This run uses the ASAP7 PDK with modified .lib files. The gates' delay, capacitance and power values were changed, so the results differ from those of the original ASAP7. The other PDK files (.lef, .gds, wire RC) are unchanged.

## src/rtl/fetch_buffer_mp.sv

```systemverilog
// rtl/fetch_buffer_mp.sv - multi-port in-order fetch/dispatch buffer
//
// Circular in-order FIFO sitting between fetch and dispatch. Takes up to
// IN_W entries per cycle and offers up to OUT_W oldest entries per cycle.
// DEPTH need not be a power of two; pointers wrap by compare/subtract.
//
// Ports:
//   clock      - sole clock, rising edge
//   reset      - asynchronous, active-low reset
//   enq_data   - IN_W packed entries, lane 0 = oldest incoming
//   enq_count  - number of valid enqueue lanes, packed from lane 0
//   enq_spots  - min(DEPTH - count, IN_W), from registered state
//   flush      - empties the buffer, discards same-cycle enq/deq
//   deq_data   - OUT_W packed entries, lane 0 = oldest stored; invalid lanes 0
//   deq_valid  - min(count, OUT_W)
//   deq_count  - entries consumed by dispatch this cycle
//   count      - current occupancy
//   full       - count == DEPTH
//   empty      - count == 0
//   err        - sticky protocol-violation flag
//
// Optional feature macro: FETCH_BUFFER_PROTOCOL_CHECK_EN
//   defined   : err latches on over-requests (cleared only by reset)
//   undefined : err tied to 0, no check logic

module fetch_buffer_mp #(
    parameter int DATA_W = 64,
    parameter int DEPTH  = 8,
    parameter int IN_W   = 4,
    parameter int OUT_W  = 2
) (
    input  logic                          clock,
    input  logic                          reset,
    input  logic [IN_W*DATA_W-1:0]        enq_data,
    input  logic [$clog2(IN_W+1)-1:0]     enq_count,
    output logic [$clog2(IN_W+1)-1:0]     enq_spots,
    input  logic                          flush,
    output logic [OUT_W*DATA_W-1:0]       deq_data,
    output logic [$clog2(OUT_W+1)-1:0]    deq_valid,
    input  logic [$clog2(OUT_W+1)-1:0]    deq_count,
    output logic [$clog2(DEPTH+1)-1:0]    count,
    output logic                          full,
    output logic                          empty,
    output logic                          err
);

    localparam int PTR_W = (DEPTH > 1) ? $clog2(DEPTH) : 1;
    localparam int PW    = PTR_W + 1;           // pointer sum width
    localparam int CNT_W = $clog2(DEPTH + 1);
    localparam int SW    = CNT_W + 1;           // occupancy arithmetic width
    localparam int IC_W  = $clog2(IN_W + 1);
    localparam int OC_W  = $clog2(OUT_W + 1);

    logic [DATA_W-1:0] mem_q [DEPTH];
    logic [PTR_W-1:0]  head_q, head_d;
    logic [PTR_W-1:0]  tail_q, tail_d;
    logic [CNT_W-1:0]  count_q, count_d;

    logic [SW-1:0] cnt_w;
    logic [SW-1:0] spots_w;
    logic [SW-1:0] vld_w;
    logic [SW-1:0] acc_w;
    logic [SW-1:0] rem_w;
    logic [SW-1:0] cnt_next_w;

    // A sum of a pointer (< DEPTH) and an offset (<= DEPTH) is < 2*DEPTH,
    // so a single conditional subtract brings it back into range.
    function automatic logic [PTR_W-1:0] wrap(input logic [PW-1:0] p);
        logic [PW-1:0] r;
        r = (p >= PW'(DEPTH)) ? (p - PW'(DEPTH)) : p;
        return PTR_W'(r);
    endfunction

    // Availability is derived only from registered occupancy; slots freed by
    // this cycle's dequeue are not offered until the next cycle.
    always_comb begin
        cnt_w      = SW'(count_q);
        spots_w    = SW'(DEPTH) - cnt_w;
        if (spots_w > SW'(IN_W)) begin
            spots_w = SW'(IN_W);
        end
        vld_w      = (cnt_w > SW'(OUT_W)) ? SW'(OUT_W) : cnt_w;
        acc_w      = (SW'(enq_count) > spots_w) ? spots_w : SW'(enq_count);
        rem_w      = (SW'(deq_count) > vld_w)   ? vld_w   : SW'(deq_count);
        cnt_next_w = cnt_w + acc_w - rem_w;
    end

    always_comb begin
        head_d  = head_q;
        tail_d  = tail_q;
        count_d = count_q;
        if (flush) begin
            head_d  = '0;
            tail_d  = '0;
            count_d = '0;
        end else begin
            head_d  = wrap(PW'(head_q) + PW'(rem_w));
            tail_d  = wrap(PW'(tail_q) + PW'(acc_w));
            count_d = CNT_W'(cnt_next_w);
        end
    end

    always_ff @(posedge clock or negedge reset) begin
        if (!reset) begin
            head_q  <= '0;
            tail_q  <= '0;
            count_q <= '0;
        end else begin
            head_q  <= head_d;
            tail_q  <= tail_d;
            count_q <= count_d;
        end
    end

    // Storage carries no reset; contents beyond the valid window are ignored.
    always_ff @(posedge clock) begin
        if (!flush) begin
            for (int i = 0; i < IN_W; i++) begin
                if (SW'(i) < acc_w) begin
                    mem_q[wrap(PW'(tail_q) + PW'(i))] <= enq_data[i*DATA_W +: DATA_W];
                end
            end
        end
    end

    always_comb begin
        deq_data = '0;
        for (int j = 0; j < OUT_W; j++) begin
            if (SW'(j) < vld_w) begin
                deq_data[j*DATA_W +: DATA_W] = mem_q[wrap(PW'(head_q) + PW'(j))];
            end
        end
    end

    assign enq_spots = IC_W'(spots_w);
    assign deq_valid = OC_W'(vld_w);
    assign count     = count_q;
    assign full      = (count_q == CNT_W'(DEPTH));
    assign empty     = (count_q == '0);

`ifdef FETCH_BUFFER_PROTOCOL_CHECK_EN
    logic viol;
    logic err_q;

    assign viol = (SW'(enq_count) > spots_w) || (SW'(deq_count) > vld_w) ||
                  (SW'(enq_count) > SW'(IN_W)) || (SW'(deq_count) > SW'(OUT_W));

    // Flush intentionally does not clear the flag.
    always_ff @(posedge clock or negedge reset) begin
        if (!reset) begin
            err_q <= 1'b0;
        end else if (viol) begin
            err_q <= 1'b1;
        end
    end

    assign err = err_q;

`ifndef SYNTHESIS
    always @(posedge clock) begin
        if (reset && viol) begin
            $error("fetch_buffer_mp: protocol violation enq_count=%0d enq_spots=%0d deq_count=%0d deq_valid=%0d",
                   enq_count, enq_spots, deq_count, deq_valid);
        end
    end
`endif
`else
    assign err = 1'b0;
`endif

endmodule

```

## config.mk

```make
export PLATFORM = asap7
export DESIGN_NAME = fetch_buffer_mp
export DESIGN_NICKNAME = d
export VERILOG_FILES = /design/src/rtl/fetch_buffer_mp.sv
export SDC_FILE = /design/constraint.sdc
export NUM_CORES = 2
export LEC_CHECK = 0
export ABC_AREA = 1
export BUFFER_PORTS_ARGS = -buffer_cell BUFx2_ASAP7_75t_R
export CAP_MARGIN = 5
export CORE_ASPECT_RATIO = 1.2
export CORE_MARGIN = 1
export CORE_UTILIZATION = 55
export CORNER = TC
export DETAILED_ROUTE_END_ITERATION = 16
export HOLD_SLACK_MARGIN = 15.0
export PLACE_DENSITY_LB_ADDON = 0.15
export SLEW_MARGIN = 10
export SYNTH_ARGS = -nofsm -noshare
export SYNTH_HDL_FRONTEND = slang
export SYNTH_SLANG_ARGS = --single-unit
export TC_NLDM_LIB_FILES = /design/modified/asap7sc7p5t_AO_RVT_TT_nldm_211120.lib /design/modified/asap7sc7p5t_INVBUF_RVT_TT_nldm_220122.lib /design/modified/asap7sc7p5t_OA_RVT_TT_nldm_211120.lib /design/modified/asap7sc7p5t_SIMPLE_RVT_TT_nldm_211120.lib /design/modified/asap7sc7p5t_SEQ_RVT_TT_nldm_220123.lib
```

## constraint.sdc

```tcl
# times in ps, capacitances in fF
create_clock -name clock -period 600 [get_ports clock]
set_input_delay 90 -clock clock [delete_from_list [all_inputs] [get_ports clock]]
set_output_delay 90 -clock clock [all_outputs]
set_load 5 [all_outputs]
```

## asap7_excerpts/config.mk

```make
# Some lines of asap7/config.mk
# A value set with ?= is a default, which the design's own settings replace.
export DONT_USE_CELLS          = *x1p*_ASAP7* *xp*_ASAP7*
export DONT_USE_CELLS          += SDF* ICG*
export IO_PLACER_H             ?= M4
export IO_PLACER_V             ?= M5
export PLACE_DENSITY ?= 0.60
export MIN_ROUTING_LAYER       ?= M2
export MIN_CLK_ROUTING_LAYER   ?= M4
export MAX_ROUTING_LAYER       ?= M7
```

## asap7_excerpts/tech.lef

```lef
# Some lines of asap7/lef/asap7_tech_1x_201209.lef
LAYER M1
  TYPE ROUTING ;
  DIRECTION VERTICAL ;
  PITCH 0.036 ;
  WIDTH 0.018 ;
END M1
LAYER M2
  TYPE ROUTING ;
  DIRECTION HORIZONTAL ;
  WIDTH 0.018 ;
  PITCH 0.045 0.036 ;
END M2
LAYER M3
  TYPE ROUTING ;
  DIRECTION VERTICAL ;
  PITCH 0.036 ;
  WIDTH 0.018 ;
END M3
LAYER M4
  TYPE ROUTING ;
  DIRECTION HORIZONTAL ;
  PITCH 0.048 ;
  WIDTH 0.024 ;
END M4
LAYER M5
  TYPE ROUTING ;
  DIRECTION VERTICAL ;
  PITCH 0.048 ;
  WIDTH 0.024 ;
END M5
LAYER M6
  TYPE ROUTING ;
  DIRECTION HORIZONTAL ;
  PITCH 0.064 ;
  WIDTH 0.032 ;
END M6
LAYER M7
  TYPE ROUTING ;
  DIRECTION VERTICAL ;
  PITCH 0.064 ;
  WIDTH 0.032 ;
  TYPE ROUTING ;
  DIRECTION VERTICAL ;
END M7
# Some lines of asap7/lef/asap7sc7p5t_28_R_1x_220121a.lef
SITE asap7sc7p5t
  CLASS CORE ;
  SIZE 0.054 BY 0.270 ;
END asap7sc7p5t
```

## asap7_excerpts/setRC.tcl

```tcl
# Some lines of asap7/setRC.tcl
# Resistance in kohm and capacitance in fF, per um of wire. Final timing uses extracted values instead.
set_layer_rc -layer M2 -resistance 4.62311E-02 -capacitance 1.84542E-01
set_layer_rc -layer M3 -resistance 3.63251E-02 -capacitance 1.53955E-01
set_layer_rc -layer M4 -resistance 2.03083E-02 -capacitance 1.89434E-01
set_layer_rc -layer M5 -resistance 1.93005E-02 -capacitance 1.71593E-01
set_layer_rc -layer M6 -resistance 1.18619E-02 -capacitance 1.76146E-01
set_layer_rc -layer M7 -resistance 1.25311E-02 -capacitance 1.47030E-01
set_wire_rc -signal -resistance 3.23151E-02 -capacitance 1.73323E-01
set_wire_rc -clock -resistance 5.13971E-02 -capacitance 1.44549E-01
```

## asap7_excerpts/modified/cells.lib

```liberty
/* modified .lib: these are not the original PDK's values */
/* An excerpt, not the whole library; the values are the modified ones that the flow read. It holds,
   for a selection of cell families, the type with the most total area after synthesis. Some cells
   of the worst setup path after layout are included. Some of that path's arcs have their delay
   table, with only the index points near the path's slews and loads. Further tables are examples,
   with their first few index points only. Units and nominal conditions, the same in each file, are
   given once. Everything else is left out. */
/* /design/modified/asap7sc7p5t_AO_RVT_TT_nldm_211120.lib (modified) */
library (asap7sc7p5t_AO_RVT_TT_nldm_211120) {
  delay_model : table_lookup;
  capacitive_load_unit (1,ff);
  leakage_power_unit : "1pW";
  time_unit : "1ps";
  voltage_unit : "1V";
  nom_voltage : 0.7;
  lu_table_template (delay_template_7x7_x1) {
    variable_1 : input_net_transition;
    variable_2 : total_output_net_capacitance;
  }
  power_lut_template (power_template_7x7_x1) {
    variable_1 : input_transition_time;
    variable_2 : total_output_net_capacitance;
  }
  cell (AOI21x1_ASAP7_75t_R) {
    area : 0.11664;
    leakage_power () {
      value : 132.037;
    }
    pin (Y) {
      direction : output;
      function : "(!A1 * !B) + (!A2 * !B)";
      timing () {
        related_pin : "A1";
        timing_sense : negative_unate;
        timing_type : combinational;
        cell_rise (delay_template_7x7_x1) {
          index_1 ("5, 10, 20");
          index_2 ("0.36, 0.72, 1.44");
          values ( \
            "10.6912, 12.6906, 16.5324", \
            "12.3231, 14.3035, 18.1683", \
            "14.758, 17.1421, 21.4369" \
          );
        }
      }
      internal_power () {
        related_pin : "B";
        when : "(!A1 * !A2)";
        rise_power (power_template_7x7_x1) {
          index_1 ("5, 10, 20");
          index_2 ("0.36, 0.72");
          values ( \
            "0.263803, 0.267908", \
            "0.257828, 0.262934", \
            "0.257556, 0.257493" \
          );
        }
      }
    }
    pin (A1) {
      direction : input;
      capacitance : 1.2349;
    }
    pin (A2) {
      direction : input;
      capacitance : 1.06925;
    }
    pin (B) {
      direction : input;
      capacitance : 1.25915;
    }
  }
}
/* /design/modified/asap7sc7p5t_INVBUF_RVT_TT_nldm_220122.lib (modified) */
library (asap7sc7p5t_INVBUF_RVT_TT_nldm_211120) {
  lu_table_template (delay_template_7x7_x1) {
    variable_1 : input_net_transition;
    variable_2 : total_output_net_capacitance;
  }
  cell (BUFx24_ASAP7_75t_R) {
    area : 0.4374;
    pin (Y) {
      direction : output;
      function : "A";
      timing () {
        related_pin : "A";
        timing_sense : positive_unate;
        timing_type : combinational;
        cell_fall (delay_template_7x7_x1) {
          index_1 ("10, 20, 40");
          index_2 ("184.32, 368.64");
          values ( \
            "74.6327, 114.488", \
            "79.0837, 118.998", \
            "88.1021, 127.97" \
          );
        }
      }
    }
    pin (A) {
      direction : input;
      capacitance : 2.86732;
    }
  }
  cell (BUFx2_ASAP7_75t_R) {
    area : 0.0729;
    leakage_power () {
      value : 87.3126;
    }
    pin (Y) {
      direction : output;
      function : "A";
    }
    pin (A) {
      direction : input;
      capacitance : 0.65182;
    }
  }
  cell (INVx1_ASAP7_75t_R) {
    area : 0.04374;
    leakage_power () {
      value : 42.4618;
    }
    pin (Y) {
      direction : output;
      function : "!A";
    }
    pin (A) {
      direction : input;
      capacitance : 0.805906;
    }
  }
  cell (INVx4_ASAP7_75t_R) {
    area : 0.08748;
    pin (Y) {
      direction : output;
      function : "!A";
      timing () {
        related_pin : "A";
        timing_sense : negative_unate;
        timing_type : combinational;
        cell_fall (delay_template_7x7_x1) {
          index_1 ("40, 80");
          index_2 ("2.88, 5.76");
          values ( \
            "16.7476, 22.9746", \
            "21.802, 30.421" \
          );
        }
      }
    }
    pin (A) {
      direction : input;
      capacitance : 3.03739;
    }
  }
}
/* /design/modified/asap7sc7p5t_OA_RVT_TT_nldm_211120.lib (modified) */
library (asap7sc7p5t_OA_RVT_TT_nldm_211120) {
  lu_table_template (delay_template_7x7_x1) {
    variable_1 : input_net_transition;
    variable_2 : total_output_net_capacitance;
  }
  cell (OA21x2_ASAP7_75t_R) {
    area : 0.10206;
    leakage_power () {
      value : 145.814;
    }
    pin (Y) {
      direction : output;
      function : "(A1 * B) + (A2 * B)";
      timing () {
        related_pin : "A1";
        timing_sense : positive_unate;
        timing_type : combinational;
        cell_rise (delay_template_7x7_x1) {
          index_1 ("5, 10, 20");
          index_2 ("1.44, 2.88, 5.76");
          values ( \
            "30.2903, 35.5863, 44.7784", \
            "32.4743, 37.7667, 46.9475", \
            "37.228, 42.4401, 51.637" \
          );
        }
      }
    }
    pin (A1) {
      direction : input;
      capacitance : 0.626793;
    }
    pin (A2) {
      direction : input;
      capacitance : 0.660927;
    }
    pin (B) {
      direction : input;
      capacitance : 0.647099;
    }
  }
}
/* /design/modified/asap7sc7p5t_SIMPLE_RVT_TT_nldm_211120.lib (modified) */
library (asap7sc7p5t_SIMPLE_RVT_TT_nldm_211120) {
  lu_table_template (delay_template_7x7_x1) {
    variable_1 : input_net_transition;
    variable_2 : total_output_net_capacitance;
  }
  power_lut_template (power_template_7x7_x1) {
    variable_1 : input_transition_time;
    variable_2 : total_output_net_capacitance;
  }
  cell (AND3x1_ASAP7_75t_R) {
    area : 0.08748;
    leakage_power () {
      value : 85.646;
    }
    pin (Y) {
      direction : output;
      function : "(A * B * C)";
      timing () {
        related_pin : "A";
        timing_sense : positive_unate;
        timing_type : combinational;
        cell_rise (delay_template_7x7_x1) {
          index_1 ("5, 10");
          index_2 ("0.72, 1.44");
          values ( \
            "24.3126, 28.511", \
            "25.7509, 30.0019" \
          );
        }
      }
    }
    pin (A) {
      direction : input;
      capacitance : 0.648731;
    }
    pin (B) {
      direction : input;
      capacitance : 0.608317;
    }
    pin (C) {
      direction : input;
      capacitance : 0.607519;
    }
  }
  cell (FAx1_ASAP7_75t_R) {
    area : 0.20412;
    leakage_power () {
      value : 123.07;
    }
    pin (CON) {
      direction : output;
      function : "(!A * !B) + (!A * !CI) + (!B * !CI)";
      timing () {
        related_pin : "A";
        timing_sense : negative_unate;
        timing_type : combinational;
        cell_rise (delay_template_7x7_x1) {
          index_1 ("5, 10, 20");
          index_2 ("0.72, 1.44");
          values ( \
            "26.0353, 33.6726", \
            "28.2039, 35.9141", \
            "32.0844, 39.785" \
          );
        }
      }
    }
    pin (SN) {
      direction : output;
      function : "(A * B * !CI) + (A * !B * CI) + (!A * B * CI) + (!A * !B * !CI)";
    }
    pin (A) {
      direction : input;
      capacitance : 2.63082;
    }
    pin (B) {
      direction : input;
      capacitance : 2.87526;
    }
    pin (CI) {
      direction : input;
      capacitance : 2.15202;
    }
  }
  cell (NAND2x1_ASAP7_75t_R) {
    area : 0.08748;
    leakage_power () {
      value : 92.1479;
    }
    pin (Y) {
      direction : output;
      function : "(!A) + (!B)";
      internal_power () {
        related_pin : "B";
        rise_power (power_template_7x7_x1) {
          index_1 ("5, 10, 20");
          index_2 ("0.72, 1.44, 2.88");
          values ( \
            "0.205529, 0.213704, 0.220326", \
            "0.197443, 0.203849, 0.211258", \
            "0.189444, 0.194318, 0.201701" \
          );
        }
      }
    }
    pin (A) {
      direction : input;
      capacitance : 0.940674;
    }
    pin (B) {
      direction : input;
      capacitance : 0.940814;
    }
  }
  cell (NAND2x2_ASAP7_75t_R) {
    area : 0.1458;
    pin (Y) {
      direction : output;
      function : "(!A) + (!B)";
      timing () {
        related_pin : "B";
        timing_sense : negative_unate;
        timing_type : combinational;
        cell_rise (delay_template_7x7_x1) {
          index_1 ("10, 20, 40");
          index_2 ("2.88, 5.76");
          values ( \
            "14.6803, 21.1446", \
            "18.6112, 25.0815", \
            "24.911, 33.0903" \
          );
        }
      }
    }
    pin (A) {
      direction : input;
      capacitance : 1.82595;
    }
    pin (B) {
      direction : input;
      capacitance : 1.93754;
    }
  }
  cell (NOR2x1_ASAP7_75t_R) {
    area : 0.08748;
    leakage_power () {
      value : 92.731;
    }
    pin (Y) {
      direction : output;
      function : "(!A * !B)";
      timing () {
        related_pin : "B";
        timing_sense : negative_unate;
        timing_type : combinational;
        cell_fall (delay_template_7x7_x1) {
          index_1 ("10, 20, 40");
          index_2 ("0.72, 1.44, 2.88");
          values ( \
            "9.69515, 12.3496, 17.5959", \
            "12.4998, 15.8725, 21.2577", \
            "16.3478, 20.9446, 28.0386" \
          );
        }
      }
    }
    pin (A) {
      direction : input;
      capacitance : 0.971319;
    }
    pin (B) {
      direction : input;
      capacitance : 0.986665;
    }
  }
  cell (OR3x1_ASAP7_75t_R) {
    area : 0.08748;
    leakage_power () {
      value : 91.8714;
    }
    pin (Y) {
      direction : output;
      function : "(A) + (B) + (C)";
      timing () {
        related_pin : "B";
        timing_sense : positive_unate;
        timing_type : combinational;
        cell_fall (delay_template_7x7_x1) {
          index_1 ("20, 40");
          index_2 ("2.88, 5.76");
          values ( \
            "30.7706, 38.5944", \
            "34.2458, 42.0951" \
          );
        }
      }
    }
    pin (A) {
      direction : input;
      capacitance : 0.585594;
    }
    pin (B) {
      direction : input;
      capacitance : 0.547531;
    }
    pin (C) {
      direction : input;
      capacitance : 0.547815;
    }
  }
  cell (TIEHIx1_ASAP7_75t_R) {
    area : 0.04374;
    leakage_power () {
      value : 0.561173;
    }
    pin (H) {
      direction : output;
      function : "1";
    }
  }
  cell (XOR2x2_ASAP7_75t_R) {
    area : 0.16038;
    leakage_power () {
      value : 134.005;
    }
    pin (Y) {
      direction : output;
      function : "(A * !B) + (!A * B)";
      timing () {
        related_pin : "A";
        timing_sense : positive_unate;
        timing_type : combinational;
        when : "!B";
        cell_rise (delay_template_7x7_x1) {
          index_1 ("5, 10");
          index_2 ("1.44, 2.88, 5.76");
          values ( \
            "18.1419, 21.2187, 26.4918", \
            "19.0919, 22.1666, 27.4396" \
          );
        }
      }
    }
    pin (A) {
      direction : input;
      capacitance : 1.03134;
    }
    pin (B) {
      direction : input;
      capacitance : 1.08867;
    }
  }
}
/* /design/modified/asap7sc7p5t_SEQ_RVT_TT_nldm_220123.lib (modified) */
library (asap7sc7p5t_SEQ_RVT_TT_nldm_220123) {
  lu_table_template (delay_template_7x7) {
    variable_1 : input_net_transition;
    variable_2 : total_output_net_capacitance;
  }
  power_lut_template (passive_power_template_7x1) {
    variable_1 : input_transition_time;
  }
  cell (DFFASRHQNx1_ASAP7_75t_R) {
    area : 0.37908;
    pin (QN) {
      direction : output;
      function : "IQN";
      timing () {
        related_pin : "CLK";
        timing_sense : non_unate;
        timing_type : rising_edge;
        cell_rise (delay_template_7x7) {
          index_1 ("20, 40");
          index_2 ("2.88, 5.76, 11.52");
          values ( \
            "56.7761, 68.1996, 87.8818", \
            "61.2911, 72.7178, 92.3805" \
          );
        }
      }
    }
    pin (CLK) {
      direction : input;
      capacitance : 0.64343;
    }
    pin (D) {
      direction : input;
      capacitance : 0.780734;
    }
    pin (RESETN) {
      direction : input;
      capacitance : 1.02831;
    }
    pin (SETN) {
      direction : input;
      capacitance : 1.50044;
    }
    ff (IQN,IQNN) {
      clear : "!SETN";
      clocked_on : "CLK";
      next_state : "!D";
      preset : "!RESETN";
    }
  }
  cell (DFFHQNx1_ASAP7_75t_R) {
    area : 0.2916;
    leakage_power () {
      value : 202.169;
    }
    pin (QN) {
      direction : output;
      function : "IQN";
    }
    pin (CLK) {
      direction : input;
      capacitance : 0.659883;
      internal_power () {
        when : "(!D * !QN)";
        fall_power (passive_power_template_7x1) {
          index_1 ("5, 10, 20");
          values ( \
            "1.02717, 1.02102, 1.01047" \
          );
        }
      }
    }
    pin (D) {
      direction : input;
      capacitance : 0.776763;
    }
    ff (IQN,IQNN) {
      clocked_on : "CLK";
      next_state : "!D";
    }
  }
}
```

The following results are with the modified .lib, not the original.
Yosys cells after proc, flatten, opt, wreduce, memory -nomap -nowiden
Memory sizes are Yosys's and may differ from the RTL's.
Index checks and enable logic that the tools add are counted.
- register bits after elaboration: 10
- bits in writable memories: 512
- bits of input ports: 264
- word-level logic and storage cells: 70
- memories: 1
- add/sub/neg operators: 17
- magnitude comparators: 18
- equality and inequality tests: 1
- muxes and demuxes: 29
- reduce and logical (&&, ||, !) cells: 1
- memories (name ; words ; bits a word ; rd ports ; clocked after memory_dff ; write ports ; line ; source):
    mem_q ; 8 ; 64 ; 2 ; 0 ; 4 ; 54 ; logic [DATA_W-1:0] mem_q [DEPTH];
- operator list (kind ; number):
    2-to-1 mux 64 bit ; 2
    2-to-1 mux 3 bit ; 10
    >= comparator 4 bit, second input constant ; 6
    subtractor 3 x 1 -> 3 bit, second input constant ; 8
    2-to-1 mux 1 bit ; 12
    2-to-1 mux 4 bit ; 3
    < comparator 1 x 5 -> 1 bit, first input constant ; 2
    < comparator 2 x 5 -> 1 bit, first input constant ; 2
    2-to-1 mux 5 bit ; 2
    adder 3 x 1 -> 4 bit, second input constant ; 2
    adder 3 x 2 -> 4 bit, second input constant ; 2
    adder 3 x 4 -> 4 bit ; 2
    >= comparator 3 x 4 -> 1 bit, second input constant ; 2
    < comparator 1 x 4 -> 1 bit, first input constant ; 2
    > comparator 3 x 5 -> 1 bit ; 1
    > comparator 5 x 3 -> 1 bit, second input constant ; 1
    subtractor 4 x 4 -> 5 bit, first input constant ; 1
    adder 4 bit ; 1
    equality test 4 bit, second input constant ; 1
    > comparator 2 x 4 -> 1 bit ; 1
    > comparator 4 x 2 -> 1 bit, second input constant ; 1
    zero test 4 bit ; 1
    subtractor 4 bit ; 1

Logic depth before layout (Yosys ltp)
- depth after elaboration: 9
- depth in mapped cells: 17

Least setup slack after synthesis
No wires, ideal clock.
- path type: flip-flop to flip-flop
- start point: register count_q[3], in the netlist count[3]
- end point: register count_q[3], in the netlist count[3]
- library setup time: 20.6 ps
- arrival: 503.3 ps
- required time: 579.4 ps
- path slack: 76.1 ps
- cell stages (with the launch flop): 16
- path buffers: 0
- period minus slack after synthesis: 523.9 ps
- cell sequence: DFFASRHQNx1 INVx3 NAND2x1 NOR2x2 NOR3x1 INVx1 NAND2x1 INVx1 NAND2x1 OA21x2 XNOR2x2 FAx1 FAx1 XOR2x2 XOR2x2 NOR2x1
- word-level cells in the longest chain between the ends: 8
- elaborated cells on any way between the ends: 12
- classes of those cells: 3 x add/sub; 4 x order compare; 5 x mux
- RTL lines (what ; line ; source):
    start, declared ; 57 ; logic [CNT_W-1:0] count_q, count_d;
    start signal, assigned ; 111 ; count_q <= count_d;
    subtractor 4 x 4 -> 5 bit ; 78 ; spots_w = SW'(DEPTH) - cnt_w;
    > comparator 5 x 3 -> 1 bit ; 79 ; if (spots_w > SW'(IN_W)) begin
    2-to-1 mux 5 bit ; 79 ;
    > comparator 3 x 5 -> 1 bit ; 83 ; acc_w = (SW'(enq_count) > spots_w) ? spots_w : SW'(enq_count);
    2-to-1 mux 5 bit ; 83 ;
    adder 4 bit ; 85 ; cnt_next_w = cnt_w + acc_w - rem_w;
    subtractor 4 bit * ; 85 ;
    2-to-1 mux 4 bit * ; 92 ; if (flush) begin
    named net count_d[3] ; 57 ;
The timed path passes the listed nets; every way through them passes the cells marked *.

Cells and area after synthesis, for the excerpt's cell types
- cells by type (cell type ; number ; total area (um^2)):
    NAND2x1 ; 2610 ; 228.323
    DFFHQNx1 ; 512 ; 149.299
    NAND2x2 ; 489 ; 71.296
    AOI21x1 ; 521 ; 60.769
    OR3x1 ; 636 ; 55.637
    BUFx2 ; 756 ; 55.112
    NOR2x1 ; 533 ; 46.627
    INVx1 ; 606 ; 26.506
    OA21x2 ; 107 ; 10.920
    AND3x1 ; 56 ; 4.899
    DFFASRHQNx1 ; 10 ; 3.791
    FAx1 ; 4 ; 0.816
    XOR2x2 ; 5 ; 0.802
    INVx4 ; 1 ; 0.087
    TIEHIx1 ; 1 ; 0.044
    types not in the excerpt (22) ; 1940 ; 272.282
    total ; 8787 ; 987.212

Worst setup path after layout, arc by arc
Loads are pin plus wire capacitance. Wire resistance can move a delay away from a plain table lookup.
- path type: flip-flop to flip-flop
- clock arrival at the launching flip-flop: 120.1 ps
- arc by arc (cell type ; pins ; edges ; input wire delay (ps) ; input slew (ps) ; fanout ; load (fF) ; arc delay (ps) ; output arrival (ps)):
    DFFASRHQNx1 ; CLK to QN ; rise to rise ; 0.0 ; 22.8 ; 5 ; 7.57 ; 74.9 ; 195.0
    INVx4 ; A to Y ; rise to fall ; 0.3 ; 65.4 ; 4 ; 4.76 ; 24.8 ; 220.1
    NAND2x2 ; B to Y ; fall to rise ; 0.3 ; 30.6 ; 3 ; 3.82 ; 24.2 ; 244.7
    NOR2x1 ; B to Y ; rise to fall ; 0.3 ; 28.4 ; 2 ; 1.98 ; 20.2 ; 265.2
    OR3x1 ; B to Y ; fall to fall ; 0.1 ; 22.3 ; 2 ; 5.03 ; 36.3 ; 301.6
    BUFx3 ; A to Y ; fall to fall ; 0.5 ; 32.9 ; 11 ; 13.39 ; 46.4 ; 348.5
    OR3x1 ; A to Y ; fall to fall ; 9.3 ; 55.1 ; 2 ; 4.25 ; 39.9 ; 397.6
    BUFx24 ; A to Y ; fall to fall ; 0.6 ; 29.8 ; 128 ; 188.41 ; 58.7 ; 457.0
    NAND3x1 ; B to Y ; fall to rise ; 168.3 ; 526.6 ; 1 ; 1.27 ; 108.8 ; 734.0
    NAND2x1 ; A to Y ; rise to fall ; 0.1 ; 103.6 ; 1 ; 1.21 ; 22.3 ; 756.5
    NAND2x1 ; B to Y ; fall to rise ; 0.1 ; 24.5 ; 1 ; 0.88 ; 16.6 ; 773.3
- arrival: 773.4 ps
- required time: 703.1 ps
- path slack: -70.2 ps

The following results are with the modified .lib, not the original.
==> reports/metrics.yaml <==
sta:
  rsz0062_at_grt: "yes"
  report.final.setup_viol: 145
  fin_skew_ps: 11.6
  hold_ws_ps: 36.1
  drv_slew: 60
  setup_ws_ps: -70.2
  hold_viol_final: 0
  setup-tns-final_ps: -2314
  max-slew-margin-rel: -0.707
  tightest_slew_ps: 546
  fin_crit_sh: 1.12
  fmax_mhz: 1490
  final.min_clock_period_ps: 670
status:
  violations: "slew limit, setup timing"
  status: "finished, violations left"
worst_setup_path:
  critical_path_class: "reg -> reg"
  cp-start-kind: "register"
  critPathRequiredTime_ps: 703
  max_stage_delay_ps: 109
  crit_fanout: 128
  end_kind: "register"
  path_cells: "INVx4 -> NAND2x2 -> NOR2x1 -> OR3x1 -> BUFx3 -> OR3x1 -> BUFx24 -> NAND3x1 -> NAND2x1 -> NAND2x1"
  cp_slowest_cell: "NAND3x1"
  cp.arrival_ps: 773
power:
  leakage_uw: 0.812
  swShare: 0.429
  vdd_drop_max_mv: 7.29
  intPower_uw: 8180
  power.total_uw: 14300
  p_per_area_mw_per_mm2: 13600
  p_switching_uw: 6140
  pwr-share-comb: 0.655
  power_frac_seq: 0.258
  clkPwrFrac: 0.087
die:
  core_region_area_mm2: 0.00178
  io_pins: 404
  row_count: 171
  die_w_um: 40.7
  start_util: 0.554
  die_y_um: 48.4
  die_area_mm2: 0.00197
route:
  ant_nets: 0
  wl_m3_um: 18400
  routedWlPerCell_um: 4.20
  avgViaCountPerCell: 9.30
  drtIter0Drc: 1511
  vias: 84814
  dr_wl_m4_um: 6880
  m2_length_um: 10700
  drt-total-wl_um: 38300
  dr.pass1.iters: 7
  drc_errors: 0
cells_and_area:
  layout_commonest_cell: "NAND2x1"
  fin_nets: 8935
  final_cell_mix: "2608 x NAND2x1, 1029 x NAND3x1, 636 x OR3x1, 592 x INVx1, 529 x NOR2x1"
  final_layout_size_suffix_gt1_frac: 0.192
  area_growth_syn_to_layout_pct: 6.30
  diodes: 0
cts:
  cts.sinks: 522
  root_buffer: "BUFx16f"
  cts_tree: "done"
  htreeDepth: 2
  worstSkewPairLatency_ps: 120
  clock_path_buffers: 3
  path_clk_slew_ps: 23
  cts_buffers: 34
min_path:
  hold_class: "in -> reg"
grt:
  grt_pass1_wl_um: 50400
  grtUsagem3: 0.464
  grt_overflow: 0
  busiest_layer: "M3"
  grt_max_degree: 129
  m4_usage: 0.0898
  grt_util_all_layers: 0.221
  m2_usage: 0.447
  grt_pass1_vias: 70638
yosys:
  yosysUniqueCellTypes: 37
  synth-seq-area-share: 0.155
  ys_warn_count: 1
  synth_area_leader_cell: "NAND2x1"
  syn_area_um2: 987
  avgSynthCellArea_um2: 0.112
  synth_cells: 8787
  ys_seq_elements: 522
  synth_top_cell_area_share: 0.231
  synth_area_leaders: "NAND2x1 23%, NAND3x1 17%, DFFHQNx1 15%"
job:
  drv_cap: 0
placed_design:
  io_buffers: 402
  gp_congestion: 0.600
  hpwl_um: 21400
==> synthesized netlist by cell type, drive strengths merged <==
library cell,count
AOI22,1
DFFHQN,512
XNOR2,4
OA21,107
OA221,4
AO21,203
AO32,21
DFFASRHQN,10
NAND3,1037
AOI21,521
NAND2,3099
OR2,1
OA211,39
NOR2,536
AND3,56
TIELO,1
AND2,22
BUF,963
NOR3,2
XOR2,5
OR3,636
TIEHI,1
FA,4
AO22,322
INV,619
AO221,61
==> routing by layer <==
metal	share of wire	vias up
M4	0.18	1481
M7	0.0024	-
M5	0.054	89
M1	-	28073
M6	0.0035	18
M3	0.48	9179
M2	0.28	45974
==> path summary, 6_finish.rpt <==
check	from	endpoint	slack (ps)	cells after the start
setup / recovery	count[2]	mem_q[2][48]	-70	10
hold / removal	flush	count[3]	36	2
setup reg to reg	count[2]	mem_q[2][48]	-70	10
hold reg to reg	mem_q[0][8]	mem_q[0][8]	71	3
max in group asynchronous	reset	head_q[0]	516	4
min in group asynchronous	reset	count[3]	50	4
==> logic make-up after synthesis <==
family	after synthesis	share of synthesized area
other	2	0.0000886
flip-flops	522	0.155
buffers and inverters	1582	0.108
AO/OA/AOI/OAI	1279	0.151
AND/OR/NAND/NOR	5389	0.584
XOR/XNOR	9	0.00146
adder cells (fa/ha/maj)	4	0.000827
==> flip-flops by register name (all words and copies together), names as in the netlist <==
signal / count
head_q: 3
count: 4
tail_q: 3
mem_q: 512
==> power groups by stage <==
stage	Sequential [uW]	Clock, uW	Combinational (uW)
after floorplan	3770	0	6730
after global placement	3790	0	7970
after detailed placement	3790	0	8030
after CTS	3700	1240	8890
after global routing	3710	1270	9530
final	3690	1250	9370
==> per-stage QoR <==
stage                util  worst slack [ps]  instances  cell area, um2
floorplan               -              76.1       8796             988
global placement    0.555             -8.27       8909             989
detailed placement  0.555             -15.8       8909             989
CTS                 0.580             -31.7       9055            1030
global route        0.589             -46.2       9117            1050
finish              0.589             -70.2       9117            1050
==> critical path: cells and delay by family (launching register included) <==
family        cells  cell delay [ps]
simple gates      7              268
flops             1               75
buf+inv           3              130
==> layout make-up <==
class,instances,area (um2)
clock inverter,11,1.08
fill,9906,733
inverter,619,28.2
tie,11,0.481
tap,428,12.5
multi-input combinational,6681,730
timing repair inverter,1,0.321
timing repair buffer,797,107
sequential,522,153
clock buffer,47,16.9
==> repair_timing <==
action	in CTS	in global routing
pin swaps	42	55
setup endpoints to repair	156	472
cloned	48	23
gates resized for setup	354	171
hold buffers	3	0
setup buffers	38	34
hold endpoints to repair	10	0
No activity file was read; power rests on OpenSTA's default activity.
